## config.mk

```make
export PLATFORM = asap7
export DESIGN_NAME = memory_stage
export DESIGN_NICKNAME = d
export VERILOG_FILES = /design/src/rtl/memory_stage.sv
export SDC_FILE = /design/constraint.sdc
export NUM_CORES = 1
export LEC_CHECK = 0
export ABC_CLOCK_PERIOD_IN_PS = 1643
export BUFFER_PORTS_ARGS = -buffer_cell BUFx2_ASAP7_75t_R
export CORE_MARGIN = 1.5
export CORE_UTILIZATION = 25
export CORNER = WC
export DETAILED_ROUTE_END_ITERATION = 6
export HOLD_SLACK_MARGIN = 6.0
export PLACE_DENSITY = 0.48
export RECOVER_POWER = 100
export SETUP_SLACK_MARGIN = 40.0
export SYNTH_ARGS = -nofsm -noshare
export SYNTH_HDL_FRONTEND = slang
export SYNTH_SLANG_ARGS = --single-unit
```

## constraint.sdc

```tcl
# times in ps, capacitances in fF
create_clock -name clk -period 1643 [get_ports clk]
set_input_delay 82.15 -clock clk [delete_from_list [all_inputs] [get_ports clk]]
set_output_delay 82.15 -clock clk [all_outputs]
set_load 1 [all_outputs]
```

## src/rtl/memory_stage.sv

```systemverilog
// Memory stage of a five-stage pipeline: passes non-memory instructions
// through in one cycle, runs loads/stores as a blocking request/ready
// handshake with a timeout, and registers the write-back outputs.
module memory_stage #(
  parameter int unsigned TIMEOUT = 255
) (
  input  logic        clk,
  input  logic        rst,
  input  logic [31:0] IR_M,
  input  logic [31:0] ALU_output_M,
  input  logic [31:0] B_M,
  input  logic        valid_M,
  output logic        stall_M,
  output logic        mem_req,
  output logic        mem_we,
  output logic [31:0] mem_addr,
  output logic [31:0] mem_wdata,
  input  logic [31:0] mem_rdata,
  input  logic        mem_ready,
  output logic [31:0] IR_W,
  output logic [31:0] ALU_output_W,
  output logic [31:0] LMD_W,
  output logic        valid_W,
  output logic        mem_err
);

  localparam int unsigned CW = (TIMEOUT < 2) ? 1 : $clog2(TIMEOUT + 1);
  localparam logic [CW-1:0] TO_LAST = CW'(TIMEOUT - 1);

  typedef enum logic {IDLE, ACCESS} state_t;

  state_t        state_q, state_d;
  logic [CW-1:0] cnt_q, cnt_d;
  logic [31:0]   ir_a_q, ir_a_d;
  logic [31:0]   addr_a_q, addr_a_d;
  logic [31:0]   wdata_a_q, wdata_a_d;
  logic          we_a_q, we_a_d;
  logic [31:0]   ir_w_q, ir_w_d;
  logic [31:0]   alu_w_q, alu_w_d;
  logic [31:0]   lmd_w_q, lmd_w_d;
  logic          valid_w_q, valid_w_d;
  logic          err_q, err_d;

  logic is_load_m, is_store_m, is_mem_m, in_access;

  // Decode the incoming instruction class
  always_comb begin
    is_load_m  = (IR_M[31:29] == 3'b100);
    is_store_m = (IR_M[31:29] == 3'b101);
    is_mem_m   = valid_M && (is_load_m || is_store_m);
  end

  // Next-state and write-back register computation
  always_comb begin
    state_d   = state_q;
    cnt_d     = cnt_q;
    ir_a_d    = ir_a_q;
    addr_a_d  = addr_a_q;
    wdata_a_d = wdata_a_q;
    we_a_d    = we_a_q;
    ir_w_d    = ir_w_q;
    alu_w_d   = alu_w_q;
    lmd_w_d   = lmd_w_q;
    valid_w_d = valid_w_q;
    err_d     = err_q;
    unique case (state_q)
      IDLE: begin
        if (!valid_M) begin
          ir_w_d    = '0;
          valid_w_d = 1'b0;
        end else if (is_mem_m) begin
          ir_a_d    = IR_M;
          addr_a_d  = ALU_output_M;
          wdata_a_d = B_M;
          we_a_d    = is_store_m;
          cnt_d     = '0;
          state_d   = ACCESS;
          ir_w_d    = '0;
          valid_w_d = 1'b0;
        end else begin
          ir_w_d    = IR_M;
          alu_w_d   = ALU_output_M;
          valid_w_d = 1'b1;
        end
      end
      ACCESS: begin
        // ready wins over a timeout landing on the same edge
        if (mem_ready) begin
          ir_w_d    = ir_a_q;
          alu_w_d   = addr_a_q;
          valid_w_d = 1'b1;
          if (!we_a_q) lmd_w_d = mem_rdata;
          state_d   = IDLE;
        end else if (cnt_q == TO_LAST) begin
          err_d     = 1'b1;
          ir_w_d    = ir_a_q;
          alu_w_d   = addr_a_q;
          lmd_w_d   = '0;
          valid_w_d = 1'b1;
          state_d   = IDLE;
        end else begin
          cnt_d = cnt_q + CW'(1);
        end
      end
      default: state_d = IDLE;
    endcase
  end

  // State and pipeline registers, asynchronously cleared
  always_ff @(posedge clk or posedge rst) begin
    if (rst) begin
      state_q   <= IDLE;
      cnt_q     <= '0;
      ir_a_q    <= '0;
      addr_a_q  <= '0;
      wdata_a_q <= '0;
      we_a_q    <= 1'b0;
      ir_w_q    <= '0;
      alu_w_q   <= '0;
      lmd_w_q   <= '0;
      valid_w_q <= 1'b0;
      err_q     <= 1'b0;
    end else begin
      state_q   <= state_d;
      cnt_q     <= cnt_d;
      ir_a_q    <= ir_a_d;
      addr_a_q  <= addr_a_d;
      wdata_a_q <= wdata_a_d;
      we_a_q    <= we_a_d;
      ir_w_q    <= ir_w_d;
      alu_w_q   <= alu_w_d;
      lmd_w_q   <= lmd_w_d;
      valid_w_q <= valid_w_d;
      err_q     <= err_d;
    end
  end

  // Memory interface and stall; rst gates them so they drop with no clock edge
  always_comb begin
    in_access = (state_q == ACCESS) && !rst;
    mem_req   = in_access;
    mem_we    = in_access && we_a_q;
    mem_addr  = in_access ? addr_a_q  : '0;
    mem_wdata = in_access ? wdata_a_q : '0;
    if (rst)            stall_M = 1'b0;
    else if (in_access) stall_M = !mem_ready;
    else                stall_M = is_mem_m;
  end

  assign IR_W         = ir_w_q;
  assign ALU_output_W = alu_w_q;
  assign LMD_W        = lmd_w_q;
  assign valid_W      = valid_w_q;
  assign mem_err      = err_q;

endmodule
```

After elaboration in Yosys (flattened, before gate mapping)
Cells that the tools add are included.

word-level totals
  register bits after elaboration = 204
  bits of input ports = 132
  logic and storage cells = 68
  output and inout port bits = 165

operators by class
  add/sub/neg operators = 1
  muxes and demuxes = 32
  bitwise operators = 2
  equal/unequal tests = 10
  reduce and logical (&&, ||, !) cells = 12

operator list
  kind                                            number
  two-way mux 32 bit                              13
  one-hot mux 32 bit (2 select lines)             2
  two-way mux 8 bit                               4
  one-hot mux 8 bit (2 select lines)              1
  != test 2 bit (second input constant)           6
  AND reduction 3 bit                             4
  two-way mux 1 bit                               10
  adder 8 x 1 -> 8 bit (second input constant)    1
  == test 8 bit (second input constant)           1
  == test 3 bit (second input constant)           2
  one-hot mux 1 bit (2 select lines)              2
  AND reduction 4 bit                             1
  logical AND 1 bit                               3
  != test 3 x 2 -> 1 bit (second input constant)  1
  logical NOT 1 bit                               2
  NOT 1 bit                                       2
  nonzero test 2 bit                              1
  logical OR 1 bit                                1

Longest topological paths before layout
Gate-level depths: netlist of run 1.

  depth in word-level cells = 6
  depth in mapped cells = 7
  depth with buffers taken out = 4

Worst setup path before layout of run 1
OpenSTA, ideal clock, no wires.

  kind = input-to-output
  start = input rst
  end = output stall_M
  data arrival time = 1267.1 ps
  data required time = 1560.8 ps
  path slack = 293.7 ps
  stages on the path = 2
  buffers on the path = 0
  cells stage by stage = INVx1 OA21x2

on the way
  cells in the longest elaborated chain, start to end = 4

ends and longest elaborated chain
  element                line  source
  start, declared        8     input logic rst,
  logical NOT 1 bit      140   in_access = (state_q == ACCESS) && !rst;
  logical AND 1 bit      140
  two-way mux 1 bit      146   else if (in_access) stall_M = !mem_ready;
  two-way mux 1 bit (*)  145   if (rst) stall_M = 1'b0;
  end, declared          13    output logic stall_M,

Mark *: on every way between the ends. The rest lies on a longest branch, timed or not.

Final worst setup path of run 1
  start = register state_q
  end = register alu_w_q[13] (netlist: ALU_output_W[13])

on the way
  cells in the longest elaborated chain, start to end = 3
  elaborated cells on any way between the ends = 6
  those cells by class = eq/ne (3); mux (1); bitwise (1); reduce/logical (1)

ends and longest elaborated chain
  element                               line  source
  start, declared                       32    state_t state_q, state_d;
  start signal, assigned                124   state_q <= state_d;
  NOT 1 bit (no source line)            --
  != test 2 bit (no source line)        --
  AND reduction 3 bit (no source line)  --
  end signal, assigned                  131   alu_w_q <= alu_w_d;
  end, declared                         39    logic [31:0] alu_w_q, alu_w_d;

Several ways; a longest one is shown, not always the timed one.
A chain may end at the register's enable or synchronous reset.

==> results of run 1 <==
cells in the mapped netlist (2+ instances only):
library cell and number:
AND2x2 4, AND3x1 9, AO21x1 5, AO221x2 2, AO22x1 32, AO32x1 32, AOI21x1 32, BUFx2 72
BUFx3 30, BUFx6f 3, DFFASRHQNx1 204, INVx1 140, NAND2x1 135, NOR2x1 68, OA211x2 33, OA21x2 96
OA222x2 30, OAI21x1 3, OR2x2 2, OR3x1 5, OR4x1 2
through the flow:
| step | total power [mW] | area, sq um | util | setup WS (ps) |
|---|---|---|---|---|
| final | 0.341 | 187 | 0.329 | 524 |
| after global placement | 0.245 | 173 | 0.303 | 899 |
| after CTS | 0.345 | 187 | 0.329 | 883 |
| after global routing | 0.356 | 187 | 0.329 | 465 |
| after detailed placement | 0.246 | 173 | 0.303 | 890 |
| after floorplan | 0.220 | 153 | - | 294 |
final timing paths:
path	cells past startpoint	from	slack, ps	to
worst min-delay path	3	mem_rdata[1]	23	LMD_W[1]
worst min register to register	1	ir_a_q[31]	80	ir_a_q[31]
max in group asynchronous	4	rst	648	ir_a_q[9]
worst max register to register	6	state_q	524	ALU_output_W[13]
worst max-delay path	6	state_q	524	ALU_output_W[13]
min in group asynchronous	2	rst	169	state_q
worst max-delay path, cell delays in order (launching register included):
cell         delay [ps]
DFFASRHQNx1         105
INVx1               184
OR4x1               104
BUFx2               256
BUFx2               242
OA211x2              86
AO32x1               38
report_power, final:
group	switching (mW)	leakage (nW)	internal, mW
clock network	0.0414	113	0.0519
registers	0.0160	505	0.135
logic	0.0433	1110	0.0514
metal layers:
metal / up-vias / part of all wire / track usage / routed length, um
M2: 6211 / 0.40 / 0.146 / 1590
M3: 601 / 0.46 / 0.124 / 1830
M6: 0 / 0 / 0 / 0
M1: 4021 / - / - / -
M7: - / 0 / 0 / 0
M5: 0 / 0.045 / 0.0179 / 180
M4: 188 / 0.10 / 0.0256 / 405
final cells by class:
class                   instances  area [sq um]
clock buffers                  23          5.32
clock inverters                 1        0.0875
fillers                      2764           383
inverters                     140          6.12
multi-input cells             498          52.4
flip-flops and latches        204          77.3
well taps                     176          5.13
tie cells                     204          8.92
repair buffers                437          31.9
state kept, by name, summed over array words and instances (netlist names):
name,cells
ALU_output_W,32
IR_W,32
LMD_W,32
addr_a_q,32
cnt_q,8
ir_a_q,32
mem_err,1
state_q,1
valid_W,1
wdata_a_q,32
we_a_q,1
kinds of logic (layout without fill, tap and decap cells):
| family | Yosys count | after routing |
|---|---|---|
| AO/OA/AOI/OAI | 265 | 265 |
| buffers and inverters | 245 | 601 |
| AND/OR/NAND/NOR | 232 | 232 |
| flip-flops | 204 | 204 |
| other | 1 | 204 |
| XOR/XNOR | 1 | 1 |
what timing repair did:
item,4_1_cts,5_1_grt
resized for setup,0,0
setup buffers,0,0
hold buffers,126,0
hold endpoints to repair,127,0
==> flow_summary_export.csv, run 1 <==
group,metric,value,unit
yosys,ys_ff_latch,204,
floorplanning,initial_core_util,0.253,
final_layout,mostFrequentLayoutCell,"BUFx2",
cts,h-tree-depth,1,
timing,whs,22.8,ps
cts,clkTransAtPathRegs,22,ps
placed_design,portBuffers,296,
floorplanning,die_area,730,sq um
cts,clockBufferDepth,3,
floorplanning,core-area,570,sq um
status,status,"finished, violations left",
timing,setup_viol,0,
yosys,avgSynthCellArea,0.152,sq um
yosys,yosysTopAreaCellShare,0.536,
yosys,synth_comb_area_leader,"compound AO/OA/AOI/OAI gates",
placed_design,gp_congestion,0.548,
timing,finalClockSkew,12.1,ps
floorplanning,die_height,27.0,um
cts,insertion_delay,118,ps
yosys,async_reset_ff_frac,1.00,
cts,clockRootBuffer,"BUFx8",
final_layout,fin_cells,1683,
routing,drt-total-wl,4000,um
power,power.leakage,1730,nW
routing,dr_total_vias,11000,
yosys,ys_seq_area_frac,0.536,
global_route,grt_max_degree,88,
cts,tritoncts.num_buffers,15,
final_layout,layout-drive-gt1-share,0.419,
cts,cts_tree,"built",
power,cellPowerDensity,1820,nW/um^2
final_layout,n_antenna_cell,0,
placed_design,placed_cells,1533,
yosys,synth-simple-area-share,0.143,
yosys,yosysWarnings,1,
power,irDropWorstVdd,0.000588,V
floorplanning,die_w,27.0,um
yosys,synth_compound_area_frac,0.220,
timing,period_minus_slack,1119,ps
routing,drc,0,
timing,hold_violations,0,
global_route,grt_pass1_wl,5990,um
floorplanning,ios,297,
yosys,synth_top_flop_cell,"DFFASRHQNx1",
timing,slew_violations,553,
routing,avgViaCountPerCell,6.55,
worst_setup_path,cp.arrival,1200,ps
worst_setup_path,critical_path_class,"flop to flop",
worst_setup_path,endpoint_kind,"flop",
timing,fmax,894,MHz
timing,rsz0062_at_grt,"no",
routing,first_pass_iters,4,
global_route,grt_pass1_vias,10200,
yosys,synth_top_area_cell,"DFFASRHQNx1",
routing,drt_iter0_drc,241,
placed_design,dpl.hpwl,2770,um
cts,clock-sinks,204,
floorplanning,rows,88,
final_layout,synthToLayoutAreaGrowth,29.8,%
timing,tightest_slew,764,ps
global_route,track_usage,0.0639,
timing,period_share,0.681,
yosys,syn_area,144,sq um
yosys,yosys-top-cells-area,"DFFASRHQNx1 54%, NAND2x1 8.2%, OA21x2 6.8%",
yosys,synthDistinctLibCells,30,
worst_hold_path,hp-class,"input port to flop",
worst_setup_path,required,1725,ps
global_route,grt_remaining_overflow,0,
worst_setup_path,cp_max_fo,87,
yosys,syn_inst,948,
yosys,synthAdderAreaFrac,0,
routing,detail-route-antenna-nets,0,
final_layout,final_cell_mix,"442 x BUFx2, 204 x DFFASRHQNx1, 204 x TIEHIx1",
routing,wire_per_inst,2.38,um
status,violations,"max-capacitance violations, max-slew violations",
final_layout,fin_nets,1632,
flow_run,drv_cap,1,
worst_setup_path,start_kind,"flop",
yosys,synth_xor_xnor_area_share,0.00111,
timing,relSlewSlack,-1.39,
timing,fin_setup_tns,0,ps
No activity file was read; power rests on OpenSTA's default activity.
==> run 2: changes to the inputs <==
--- a/config.mk
+++ b/config.mk
@@ -5,14 +5,15 @@
 export SDC_FILE = /design/constraint.sdc
 export NUM_CORES = 1
 export LEC_CHECK = 0
-export ABC_CLOCK_PERIOD_IN_PS = 1643
+export ABC_AREA = 1
+export ABC_CLOCK_PERIOD_IN_PS = 980
 export BUFFER_PORTS_ARGS = -buffer_cell BUFx2_ASAP7_75t_R
 export CORE_MARGIN = 1.5
 export CORE_UTILIZATION = 25
 export CORNER = WC
 export DETAILED_ROUTE_END_ITERATION = 6
 export HOLD_SLACK_MARGIN = 6.0
-export PLACE_DENSITY = 0.48
+export PLACE_DENSITY = 0.5
 export RECOVER_POWER = 100
 export SETUP_SLACK_MARGIN = 40.0
 export SYNTH_ARGS = -nofsm -noshare
==> constraint.sdc (replaced) <==
# times in ps, capacitances in fF
create_clock -name clk -period 980 [get_ports clk]
set_input_delay 49 -clock clk [delete_from_list [all_inputs] [get_ports clk]]
set_output_delay 49 -clock clk [all_outputs]
set_load 1 [all_outputs]
==> run 2 against run 1 <==
  * The flow still finishes with violations (max-capacitance violations, max-slew violations)
  * Final area up 12%
  * Synthesized area up 5.4%
  * Routed wire length up 0.62%
  * Largest cell class unchanged
  * Clock skew up 0.14 ps
  * Synthesized cell count up 19%
  * Sequential cell count unchanged
==> flow_summary_export.csv, run 2 <==
group,metric,value,unit
timing,fmax,1280,MHz
routing,wire_per_inst,1.95,um
worst_setup_path,start_kind,"flop",
final_layout,fillers,2941,
routing,m2Wirelength,1550,um
final_layout,multi_input_area,57.7,sq um
routing,first_pass_iters,5,
cts,postCtsSetupBuffers,0,
timing,setup_viol,0,
yosys,async_reset_ff_frac,1.00,
power,p_total,0.577,mW
worst_setup_path,worstReg2RegStart,"cnt_q[3]",
yosys,synth-simple-area-share,0.196,
status,status,"finished, violations left",
global_route,grt_remaining_overflow,0,
floorplanning,initial_core_util,0.254,
floorplanning,die_area,765,sq um
final_layout,layout-drive-gt1-share,0.394,
yosys,ys_seq_area_frac,0.509,
routing,avgViaCountPerCell,5.91,
worst_hold_path,hp-class,"input port to flop",
status,violations,"max-capacitance violations, max-slew violations",
yosys,ys_ff_latch,204,
yosys,synthDistinctLibCells,23,
flow_run,drv_cap,1,
routing,drc,0,
routing,dr_total_vias,12200,
yosys,synth_xor_xnor_area_share,0.00211,
cts,clock-sinks,204,
yosys,syn_area,152,sq um
placed_design,pre_cts_ws,294,ps
worst_setup_path,endpoint_kind,"output pin",
routing,detail-route-antenna-nets,0,
floorplanning,die_height,27.7,um
worst_setup_path,ff2ff_setup_slack,231,ps
cts,cts_resized,0,
worst_hold_path,hold-path-endpoint,"ALU_output_W[4]",
final_layout,n_antenna_cell,0,
worst_setup_path,required,931,ps
yosys,synth_comb_area_leader,"simple AND/OR/NAND/NOR gates",
global_route,track_usage,0.0621,
floorplanning,die_w,27.7,um
yosys,synth_top_flop_cell,"DFFASRHQNx1",
cts,h-tree-depth,1,
worst_setup_path,critical_path_class,"flop to output pin",
global_route,grt_max_degree,87,
yosys,yosysWarnings,1,
routing,dr_wl_m3,1920,um
timing,rsz0062_at_grt,"no",
yosys,synth_most_common_cell,"INVx1",
global_route,grt_pass1_vias,11500,
floorplanning,rows,90,
cts,clockRootBuffer,"BUFx8",
cts,cts_tree,"built",
final_layout,seqCellArea,77.3,sq um
final_layout,mostFrequentLayoutCell,"BUFx2",
yosys,syn_inst,1124,
placed_design,gp_congestion,0.537,
yosys,avgSynthCellArea,0.135,sq um
yosys,synthAdderAreaFrac,0,
floorplanning,ios,297,
cts,clockBufferDepth,3,
cts,clkTransAtPathRegs,23,ps
timing,relSlewSlack,-1.18,
final_layout,synthToLayoutAreaGrowth,38.0,%
timing,whs,12.5,ps
worst_setup_path,cp_max_fo,69,
worst_setup_path,cp.arrival,733,ps
timing,fin_setup_tns,0,ps
timing,slew_violations,339,
timing,worst_slack,198,ps
timing,hold_violations,0,
power,cellPowerDensity,2750,nW/um^2
power,irDropWorstVdd,0.000899,V
timing,tightest_slew,699,ps
yosys,synth_top_area_cell,"DFFASRHQNx1",
floorplanning,core-area,598,sq um
routing,drt_iter0_drc,391,
cts,tritoncts.num_buffers,15,
final_layout,final_cell_mix,"605 x BUFx2, 244 x INVx1, 204 x DFFASRHQNx1, 204 x TIEHIx1, 136 x NOR2x1",
timing,period_share,0.798,
placed_design,portBuffers,296,
global_route,grt_pass1_wl,6220,um
timing,period_minus_slack,782,ps
placed_design,dpl.hpwl,2690,um
final_layout,fin_nets,2010,
cts,insertion_delay,122,ps
yosys,synth_compound_area_frac,0.184,
yosys,yosys-top-cells-count,"243 x INVx1, 204 x DFFASRHQNx1, 136 x NOR2x1",
yosys,yosysTopAreaCellShare,0.509,
worst_setup_path,reg2reg_to,"cnt_q[5]",
yosys,yosys-top-cells-area,"DFFASRHQNx1 51%, NOR2x1 7.8%, AO21x1 7.5%",
routing,dr_wl_m4,338,um
worst_hold_path,worstHoldPathCells,5,
timing,finalClockSkew,12.2,ps
worst_setup_path,reg2reg_depth,7,
worst_hold_path,hold_path.startpoint,"ALU_output_M[4]",
final_layout,stdcell_area,210,sq um
routing,drt-total-wl,4030,um
power,power.leakage,2090,nW
placed_design,placed_cell_area,183,sq um
## run 2: kinds of logic (layout without fill, tap and decap cells)
logic type             after synthesis  count (layout)
other                                1             204
XOR/XNOR                             2               2
buffers and inverters              317             875
flip-flops                         204             204
AO/OA/AOI/OAI                      277             277
AND/OR/NAND/NOR                    323             323
## run 2: final cells by class
| cell class | count | share of cell area |
|---|---|---|
| Timing Repair Buffer | 607 | 0.212 |
| Tap cell | 180 | 0.0250 |
| Multi-Input combinational cell | 602 | 0.275 |
| Clock inverter | 4 | 0.00188 |
| Sequential cell | 204 | 0.369 |
| Clock buffer | 20 | 0.0237 |
| Inverter | 244 | 0.0509 |
| Tie cell | 204 | 0.0425 |
## run 2: how the worst max path moves through the flow
stage / slack [ps] / endpoint / depth (start not counted) / startpoint
2_1_floorplan: 266 / stall_M / 2 / rst
3_3_place_gp: 297 / addr_a_q[14] / 6 / state_q
3_5_place_dp: 294 / addr_a_q[15] / 6 / state_q
4_1_cts: 261 / stall_M / 5 / state_q
5_1_grt: 140 / mem_wdata[21] / 5 / state_q
6_report: 198 / mem_wdata[8] / 5 / state_q
## run 2: per-layer routing
metal,vias up,GRT usage,part of all wire
M1,4775,-,-
M2,6608,0.138,0.38
M3,631,0.127,0.48
M4,192,0.0194,0.084
M5,0,0.0182,0.053
M6,0,0,0
M7,-,0,0
## run 2: power by group
group / leakage [nW] / internal, mW / switching [mW] / total (mW)
combinational: 1520 / 0.0917 / 0.0844 / 0.178
sequential: 464 / 0.214 / 0.0286 / 0.243
clock: 112 / 0.0838 / 0.0721 / 0.156
total: 2090 / 0.390 / 0.185 / 0.577
## run 2: repair_timing
action / 4_1_cts / 5_1_grt
hold buffers: 294 / 2
endpoints found under the setup margin: 0 / 0
hold endpoints to repair: 239 / 2
## run 2: critical path, cell delays in order, from the launching register on
cell	delay, ps
DFFASRHQNx1	109
BUFx6f	66
NOR2x1	69
BUFx2	177
AND2x2	79
BUFx2	31
## run 2: per-stage QoR
stage          utilization  std cells
6_report             0.351       2065
3_5_place_dp         0.307       1745
3_3_place_gp         0.307       1745
2_1_floorplan            -       1327
5_1_grt              0.351       2065
4_1_cts              0.351       2063
==> run 3: changes to the inputs <==
--- a/config.mk
+++ b/config.mk
@@ -5,8 +5,8 @@
 export SDC_FILE = /design/constraint.sdc
 export NUM_CORES = 1
 export LEC_CHECK = 0
-export ABC_AREA = 1
-export ABC_CLOCK_PERIOD_IN_PS = 980
+export ABC_AREA = 0
+export ABC_CLOCK_PERIOD_IN_PS = 685
 export BUFFER_PORTS_ARGS = -buffer_cell BUFx2_ASAP7_75t_R
 export CORE_MARGIN = 1.5
 export CORE_UTILIZATION = 25
==> constraint.sdc (replaced) <==
# times in ps, capacitances in fF
create_clock -name clk -period 685 [get_ports clk]
set_input_delay 34.25 -clock clk [delete_from_list [all_inputs] [get_ports clk]]
set_output_delay 34.25 -clock clk [all_outputs]
set_load 1 [all_outputs]
==> run 3 against run 2 <==
  * The run ends with max-slew violations unresolved
  * Die area decreased by 4.6%
  * Register-to-register slack got worse by 170 ps
  * Core utilization increased by 1.3 points
  * Total power increased by 52%
  * Final area decreased by 1.3%
  * Worst setup slack got worse by 130 ps
  * Global-route usage increased by 0.40 points
  * Via count decreased by 0.48%
  * Count of clock-buffer cells in the layout decreased by 1
==> flow_summary_export.csv, run 3 (synthesized netlist as in run 1, its figures left out) <==
group,metric,value,unit
status,status,"finished, violations left",
status,violations,"max-slew violations",
worst_setup_path,required,769,ps
power,seqPwrFrac,0.415,
timing,worst_slack,63.8,ps
routing,dr_wl_m3,1920,um
floorplanning,initial_core_util,0.253,
cts,cts_tree,"built",
power,power.leakage,2010,nW
worst_setup_path,reg2reg_to,"ir_a_q[28]",
floorplanning,rows,88,
timing,period_minus_slack,621,ps
cts,h-tree-depth,1,
worst_setup_path,reg2reg_depth,6,
worst_setup_path,worstReg2RegStart,"state_q",
global_route,track_usage,0.0660,
routing,detail-route-antenna-nets,0,
timing,fmax,1610,MHz
timing,whs,9.89,ps
timing,period_share,0.907,
final_layout,fin_nets,1896,
worst_setup_path,cpMaxStageDelayCell,"BUFx2",
final_layout,synthToLayoutAreaGrowth,43.5,%
worst_setup_path,ff2ff_setup_slack,64,ps
routing,drc,0,
worst_setup_path,startpoint,"state_q",
power,p_int,0.610,mW
floorplanning,ios,297,
routing,avgViaCountPerCell,6.24,
routing,drt_iter0_drc,260,
worst_setup_path,path_cells,"INVx3 -> OR4x1 -> BUFx2 -> BUFx6f -> OA21x2 -> BUFx2",
final_layout,stdcell_area,207,sq um
routing,wire_per_inst,2.13,um
placed_design,pre_cts_ws,167,ps
final_layout,layout-drive-gt1-share,0.507,
global_route,grt_pass1_vias,11200,
worst_setup_path,endpoint_kind,"flop",
worst_setup_path,cp_max_fo,61,
routing,dr_wl_m4,432,um
global_route,grt_remaining_overflow,0,
cts,insertion_delay,120,ps
power,p_switching,0.262,mW
cts,cts_resized,0,
worst_hold_path,hp-class,"input port to flop",
floorplanning,core-area,570,sq um
timing,rsz0062_at_grt,"no",
worst_setup_path,start_kind,"flop",
routing,m2Wirelength,1590,um
worst_setup_path,cp.arrival,705,ps
cts,clkTransAtPathRegs,21,ps
worst_setup_path,cpPeakStageDelay,134,ps
cts,holdBufCountCts,315,
routing,drt-total-wl,4150,um
floorplanning,die_w,27.0,um
global_route,grt_pass1_wl,6280,um
timing,setup_viol,0,
global_route,grt_max_degree,87,
floorplanning,die_height,27.0,um
flow_run,drv_cap,0,
power,irDropWorstVdd,0.00151,V
timing,hold_violations,0,
floorplanning,die_area,730,sq um
cts,postCtsSetupBuffers,0,
timing,fin_setup_tns,0,ps
final_layout,n_antenna_cell,0,
placed_design,portBuffers,296,
routing,dr_total_vias,12100,
worst_setup_path,critPathMostFrequentCell,"BUFx2",
worst_setup_path,critPathCapture,"ir_a_q[28]",
timing,tightest_slew,614,ps
routing,first_pass_iters,4,
power,swShare,0.300,
cts,clock-sinks,204,
placed_design,dpl.hpwl,2740,um
placed_design,gp_congestion,0.540,
cts,clockRootBuffer,"BUFx8",
placed_design,placed_cell_area,174,sq um
cts,clockBufferDepth,3,
timing,finalClockSkew,11.2,ps
cts,tritoncts.num_buffers,15,
power,cellPowerDensity,4230,nW/um^2
timing,slew_violations,180,
power,power_frac_clock,0.263,
final_layout,mostFrequentLayoutCell,"BUFx2",
worst_setup_path,critical_path_class,"flop to flop",
timing,relSlewSlack,-0.918,
power,power_frac_comb,0.322,
final_layout,fillers,2825,
final_layout,final_cell_mix,"695 x BUFx2, 204 x DFFASRHQNx1, 204 x TIEHIx1",
==> run 3: changes by cell type in the layout (fill, tap and decap cells not counted), moves of 62 or more <==
cell	previous run	this run
AND2x2	70	4
AO21x1	130	5
BUFx2	605	695
INVx1	244	138
NAND2x1	73	135
NOR2x1	136	68
OAI21x1	76	3
==> run 3: worst max-delay path, delay by kind of cell (launching register included) <==
family | cells | cell delay [ps]
DFF | 1 | 132
AOI/OAI and AO/OA | 1 | 61
and+or+nand+nor | 1 | 35
buffers and inverters | 4 | 302
==> run 3: cell type report <==
class / count / area [sq um] / share of cell area
flip-flops and latches: 204 / 77.3 / 0.374
multi-input cells: 498 / 52.4 / 0.253
repair buffers: 701 / 51.5 / 0.249
tie cells: 204 / 8.92 / 0.0431
inverters: 140 / 6.17 / 0.0298
well taps: 176 / 5.13 / 0.0248
clock buffers: 19 / 5.06 / 0.0244
clock inverters: 6 / 0.525 / 0.00254
==> run 3: worst min path at each step <==
stage	from	end	slack, ps	depth (start not counted)
after floorplan	IR_M[29]	we_a_q	45	1
after global placement	mem_rdata[30]	LMD_W[30]	72	2
after detailed placement	mem_rdata[30]	LMD_W[30]	72	2
after CTS	ALU_output_M[18]	addr_a_q[18]	-53	2
after global routing	IR_M[30]	state_q	7	4
final	IR_M[30]	state_q	10	4
==> run 3: power by group through the flow <==
stage          clock network [mW]  logic [mW]  registers [mW]
6_report                    0.230       0.282           0.363
5_1_grt                     0.244       0.299           0.367
4_1_cts                     0.236       0.273           0.363
3_5_place_dp                    0       0.219           0.367
3_3_place_gp                    0       0.218           0.367
2_1_floorplan                   0       0.161           0.363
==> run 3: through the flow <==
stage          instances  power, mW  utilization
3_3_place_gp        1537      0.585        0.305
4_1_cts             1877      0.872        0.355
3_5_place_dp        1537      0.586        0.305
5_1_grt             1948      0.910        0.363
6_report            1948      0.875        0.363
2_1_floorplan       1151      0.524            -
==> run 3: per-layer routing <==
metal  track usage  share of wire
M4          0.0273           0.10
M7               0              0
M6               0              0
M5          0.0212          0.050
M3           0.126           0.46
M2           0.150           0.38
